==> src/rtl/credit_pkg.sv <==
// credit_pkg: shared widths, helper function and credit-return record for the credit FIFO.
package credit_pkg;
  function automatic int clog2_p1(input int n);
    return $clog2(n + 1);
  endfunction
  localparam int DEF_DATA_WIDTH = 16;
  localparam int DEF_DEPTH = 8;
  localparam int DEF_CREDIT_BATCH = 1;
  localparam int PTR_W = $clog2(DEF_DEPTH);
  localparam int CNT_W = clog2_p1(DEF_DEPTH);
  localparam int CRED_W = 8;
  typedef struct packed {
    logic valid;
    logic [CRED_W-1:0] amount;
  } credit_ret_t;
endpackage

==> src/rtl/credit_fifo_mem.sv <==
// credit_fifo_mem: DEPTH x DATA_WIDTH register array, one write port, one async read port.
module credit_fifo_mem #(
  parameter int DATA_WIDTH = 16,
  parameter int DEPTH = 8
) (
  input  logic                     clock,
  input  logic                     we,
  input  logic [$clog2(DEPTH)-1:0] waddr,
  input  logic [DATA_WIDTH-1:0]    wdata,
  input  logic [$clog2(DEPTH)-1:0] raddr,
  output logic [DATA_WIDTH-1:0]    rdata
);
  logic [DATA_WIDTH-1:0] mem [DEPTH];
  always_ff @(posedge clock)
    if (we) mem[waddr] <= wdata;
  assign rdata = mem[raddr];
endmodule

==> src/rtl/credit_fifo_ctrl.sv <==
// credit_fifo_ctrl: credit-backed FWFT receive FIFO with batched, drain-flushed credit return.
module credit_fifo_ctrl
  import credit_pkg::*;
#(
  parameter int DATA_WIDTH = 16,
  parameter int DEPTH = 8,
  parameter int CREDIT_BATCH = 1
) (
  input  logic                              clock,
  input  logic                              reset,
  input  logic                              i_valid,
  input  logic [DATA_WIDTH-1:0]             i_data,
  output logic                              o_valid,
  output logic [DATA_WIDTH-1:0]             o_data,
  input  logic                              i_ready,
  output logic                              o_increment_count,
  output logic [clog2_p1(CREDIT_BATCH)-1:0] o_credit_amount,
  output logic [clog2_p1(DEPTH)-1:0]        o_count,
  output logic                              o_overflow
);
  localparam int PW = $clog2(DEPTH);
  localparam int NW = clog2_p1(DEPTH);
  localparam int CW = clog2_p1(CREDIT_BATCH);
  logic [PW-1:0] rd_ptr, wr_ptr;
  logic [NW-1:0] count, count_next;
  logic [CW-1:0] pend;
  logic full, pop, wr, flush, overflow;
  credit_ret_t ret;
  credit_fifo_mem #(.DATA_WIDTH(DATA_WIDTH), .DEPTH(DEPTH)) u_mem (
    .clock(clock),
    .we(wr),
    .waddr(wr_ptr),
    .wdata(i_data),
    .raddr(rd_ptr),
    .rdata(o_data)
  );
  assign o_valid = count != '0;
  always_comb begin
    full = count == NW'(DEPTH);
    pop = o_valid && i_ready;
    // a full FIFO still accepts when the head leaves in the same cycle
    wr = i_valid && (!full || pop);
    count_next = count + NW'(wr) - NW'(pop);
    flush = pop && ((pend + 1'b1) == CW'(CREDIT_BATCH) || count_next == '0);
  end
  always_ff @(posedge clock) begin
    if (reset) begin
      rd_ptr <= '0;
      wr_ptr <= '0;
      count <= '0;
      pend <= '0;
      overflow <= 1'b0;
      ret <= '0;
    end else begin
      if (wr) wr_ptr <= wr_ptr + 1'b1;
      if (pop) rd_ptr <= rd_ptr + 1'b1;
      count <= count_next;
      if (i_valid && full && !pop) overflow <= 1'b1;
      ret.valid <= flush;
      ret.amount <= flush ? CRED_W'(pend) + 1'b1 : '0;
      pend <= flush ? '0 : pop ? pend + 1'b1 : pend;
    end
  end
  assign o_increment_count = ret.valid;
  assign o_credit_amount = CW'(ret.amount);
  assign o_count = count;
  assign o_overflow = overflow;
endmodule
==> config.mk <==
export PLATFORM = ihp-sg13g2
export DESIGN_NAME = credit_fifo_ctrl
export DESIGN_NICKNAME = d
export VERILOG_FILES = /design/src/rtl/credit_pkg.sv /design/src/rtl/credit_fifo_mem.sv /design/src/rtl/credit_fifo_ctrl.sv
export SDC_FILE = /design/constraint.sdc
export NUM_CORES = 1
export LEC_CHECK = 0
export BUFFER_PORTS_ARGS = -buffer_cell sg13g2_buf_4
export CAP_MARGIN = 10
export CORE_AREA = 18 18 163 166
export CTS_CLUSTER_DIAMETER = 100
export DETAILED_ROUTE_END_ITERATION = 8
export DIE_AREA = 0 0 181 184
export MAX_ROUTING_LAYER = Metal4
export PLACE_DENSITY = 0.83
export SYNTH_ARGS = -nofsm -noshare
export SYNTH_HDL_FRONTEND = slang
export SYNTH_HIERARCHICAL = 1
export SYNTH_SLANG_ARGS = --single-unit
==> constraint.sdc <==
create_clock -name clock -period 1.5 [get_ports clock]
set_input_delay 0.3 -clock clock [delete_from_list [all_inputs] [get_ports clock]]
set_output_delay 0.3 -clock clock [all_outputs]
set_load 0.02 [all_outputs]
---- Word level (Yosys, flattened, before mapping) ----
Memory sizes are Yosys's and may differ from the RTL's. A register that Yosys moved wholly into a read port is not among the register bits.
Cells that the tools add are included.
storage, ports and cells
  output and inout bits ................... 24
  RAM bits ................................ 128
  bits in registers ....................... 14
  memories kept ........................... 1
memory list
  name       depth  width  read ports  clocked after Yosys merged registers in  write ports  RTL line               text
  u_mem.mem  8      16     1           1                                        1            credit_fifo_mem.sv:13  logic [DATA_WIDTH-1:0] mem [DEPTH];
cells by class
  muxes and demuxes ....................... 4
  eq/ne operators ......................... 1
  bitwise logic cells ..................... 1
  reductions and logical operators ........ 13
  $add $sub $neg .......................... 6
operator list
  operator             count
  $add 3x1->3 const B  2
  $mux 3               2
  $logic_and 1x1->1    5
  $add 4x1->4          1
  $eq 4x4->1 const B   1
  $logic_not 4->1      1
  $reduce_bool 4->1    1
  $reduce_or 2->1      2
  $sub 4x1->4          1
  $add 1x1->1 const B  2
  $logic_not 1->1      2
  $logic_or 1x1->1     2
  $mux 1               2
  $not 1->1            1

---- Logic depth before layout (Yosys ltp) ----
  depth after elaboration ................. 11
  gate-level depth with buffers ........... 9
  mapped depth without buffers ............ 6

---- By module ----
The synthesis kept the hierarchy.
modules (own cells, without submodules)
  module            cells an instance  area an instance (um2)  times used
  credit_fifo_mem   361                10888.2                 1
  credit_fifo_ctrl  81                 1398.9                  1

---- Worst setup path after synthesis ----
No wires, ideal clock.
  path kind ............................... input to register
  from .................................... in i_ready
  to ...................................... mem u_mem.mem[2][10]
  stages .................................. 9
  setup time .............................. 0.122 ns
  required time ........................... 1.378 ns
  slack ................................... 0.196 ns
  buffers on the path ..................... 3
  arrival time ............................ 1.182 ns
  cells stage by stage .................... buf_8 -> nor2_1 -> and3_1 -> nor2b_1 -> nand2b_2 -> nor2_1 -> buf_8 -> buf_8 -> mux2_1
on the way
  word-level cells in the longest chain between the ends .. 5
ends and longest elaborated chain
  what                          RTL line                text
  start, declared               credit_fifo_ctrl.sv:15  input logic i_ready,
  $logic_and 1x1->1             credit_fifo_ctrl.sv:40  pop = o_valid && i_ready;
  $logic_or 1x1->1              credit_fifo_ctrl.sv:42  wr = i_valid && (!full || pop);
  $logic_and 1x1->1             credit_fifo_ctrl.sv:42
  net wr                        credit_fifo_ctrl.sv:27  logic full, pop, wr, flush, overflow;
  $mux 1                        credit_fifo_mem.sv:15   if (we) mem[waddr] <= wdata;
  $mux 1 (implied by the code)  credit_fifo_mem.sv:15
  end, declared                 credit_fifo_mem.sv:13
The timed path passes the listed nets, and every way through them passes these cells.

==> flow_summary.yaml <==
sta:
  finClkSkew_ns: 0.00470
  setup_violations: 7
  fmax_mhz: 659
  worst_pin_slew_ns: 0.205
  maxSlewViolCount: 0
  rsz0062_at_grt: "yes"
  fin_crit_ns: 1.52
  drv_fanout: 1
  setup_tns_ns: -0.0479
  setup_ws_ns: -0.0173
  relSlewSlack_pct: 91.8
  hold_viol_final: 0
  fin_crit_sh_pct: 101
job:
  cap_viol_max_count: 0
drt:
  wl_metal3_mm: 8.02
  drt_iter0_markers: 167
  drtAntennaViolNets: 0
  drt_pass1_iterations: 4
  wl_metal4_um: 167
  vias: 3971
  wire_per_inst_um: 28.5
  routed_wl_mm: 19.7
  route.detailed.drc: 0
  drt-metal2-wl_mm: 11.5
  vias_per_cell: 5.75
worst_setup_path:
  path_buf_inv: 3
  crit_path_end_kind: "output pin"
  required_ns: 1.20
  r2r_cells: 8
  startpoint_type: "flip-flop"
  cp.arrival_ns: 1.22
  critPathMostFrequentCell: "buf_8"
  cpPeakStageDelay_ns: 0.24
  crit_family: "multiplexers"
  path_cells: "buf_8, buf_8, mux4_1, mux2_1, buf_4"
  crit_fanout: 6
  crit_type: "flip-flop to output pin"
  crit_slowest_cell: "mux4_1"
  cp_num_cells: 5
clock_network:
  cts_num_sinks: 142
  ctsHoldBuffers: 0
  cts_root_buf: "buf_8"
  clock_path_buffers: 3
  cts.reportedPaths.clkPinSlew_ns: 0.03
  clk_latency_ns: 0.36
  ctsHtreeMaxLevel: 5
  cts_tree: "done"
  numCtsBuffers: 49
worst_hold_path:
  worstHoldPathType: "primary input to flip-flop"
  worstHoldPathCells: 2
die:
  die_w_um: 181
  num_tap_cells: 0
  die_y_um: 184
  core_mm2: 0.0208
  die_area_mm2: 0.0333
  io-pin-count: 44
  initial_utilization_pct: 59.2
  rows: 38
layout:
  fin_nets: 699
  syn_to_final_growth_pct: 26.0
  fin_area_mm2: 0.0155
  antenna_cells: 0
  drive_above_1_share_pct: 22.3
  layout.cells.non_filler: 691
synth:
  synth_area_mm2: 0.0123
  yosys-top-cells-area: "dfrbpq_1 (57%), mux2_1 (19%), mux4_1 (9.9%)"
  yosysWarnings: 4
  yosysTopAreaCell: "dfrbpq_1"
  synthCells: 442
  syn_avg_cell_area_um2: 27.8
  synthFlopType: "dfrbpq_1"
  yosysUniqueCellTypes: 34
  synth_commonest_cells: "dfrbpq_1 (142), mux2_1 (129), mux4_1 (32)"
  synth_top_area_share_pct: 56.6
  synth.most_common_cell: "dfrbpq_1"
  ys_seq_elements: 142
  seq_area_frac_synth_pct: 56.6
placement:
  gp_congestion: 0.578
  place_inst: 623
  place_area_mm2: 0.0137
  portBuffers: 43
  post-dp-hpwl_mm: 13.9
  dp_slack_ns: 0.0717
global_routing:
  antenna_found_initial: 0
  track_usage_pct: 11.5
  grt_pass1_wl_mm: 31.2
  grt_pass1_vias: 4477
  grt-ovfl-total: 0
  grt_max_degree: 17
status:
  violations: "max-fanout violations, negative setup slack"
  status: "finished, violations left"
power_and_ir_drop:
  total_power_mw: 11.8
  power_density_mw_per_mm2: 765
  leakage_nw: 470
  vdd_drop_max_v: 0.00559
cell families (layout without fill, tap and decap cells):
| logic type | Yosys count | count (layout) | synth area share [%] |
|---|---|---|---|
| multiplexers | 177 | 177 | 31.6 |
| flip-flops | 142 | 142 | 56.6 |
| AND/OR/NAND/NOR | 51 | 51 | 4.13 |
| buffers and inverters | 51 | 160 | 5.89 |
| AO/OA/AOI/OAI | 15 | 15 | 1.20 |
| XOR/XNOR | 4 | 4 | 0.473 |
| other | 2 | 142 | 0.118 |
layout by cell type, fill, tap and decap left out, types with 15 or more instances in the layout:
| cell | netlist | final |
|---|---|---|
| buf_1 | 17 | 15 |
| buf_2 | 6 | 17 |
| buf_4 | 5 | 48 |
| dfrbpq_1 | 142 | 141 |
| buf_16 | 1 | 18 |
| mux2_1 | 129 | 129 |
| tiehi | 2 | 142 |
| mux4_1 | 32 | 32 |
| buf_8 | 17 | 43 |
| inv_1 | 5 | 19 |
| mux2_2 | 16 | 16 |
layout make-up:
cell class / instances / area (um2)
Tie cell: 142 / 1030
Clock buffer: 49 / 1500
Clock inverter: 14 / 76.2
Timing Repair Buffer: 92 / 1290
Fill cell: 771 / 5270
Multi-Input combinational cell: 247 / 4600
Sequential cell: 142 / 6960
Inverter: 5 / 27.2
timing repair:
item                                    CTS  global route
pin swaps                                 0             0
setup buffers                             4             1
gates resized for setup                  21             7
endpoints found under the setup margin   16            35
state kept, by name, summed over array words and instances (netlist names):
name,count
rd_ptr,3
o_overflow,1
wr_ptr,3
o_increment_count,1
pend,1
o_count,4
u_mem/mem,128
o_credit_amount,1
layer usage:
metal / share of wire [%] / vias to the layer above / GRT usage [%]
Metal1: - / 2098 / -
Metal2: 58 / 1834 / 22.1
Metal3: 41 / 39 / 12.1
Metal4: 0.85 / 0 / 0.0684
Metal5: 0 / - / -
metrics by stage:
stage	util (%)	hold slack, ns
2_1_floorplan	-	0.249
6_report	74.6	0.0886
5_1_grt	74.6	0.0635
3_3_place_gp	66.0	0.263
4_1_cts	74.5	0.0708
3_5_place_dp	66.0	0.260
path summary, 6_finish.rpt:
path	from	to	slack (ns)
worst max register to register	o_count[2]	u_mem/mem[2][13]	0.20
worst max-delay path	rd_ptr[2]	o_data[7]	-0.02
worst min-delay path	reset	o_count[2]	0.09
worst min register to register	pend	o_credit_amount	0.27
power by group:
part / total (mW) / switching [mW] / internal [mW]
registers: 6.18 / 0.236 / 5.94
clock network: 4.55 / 1.36 / 3.18
logic: 1.12 / 0.407 / 0.715
total: 11.8 / 2.00 / 9.84
Note: power is estimated with default switching activity, not from simulation.
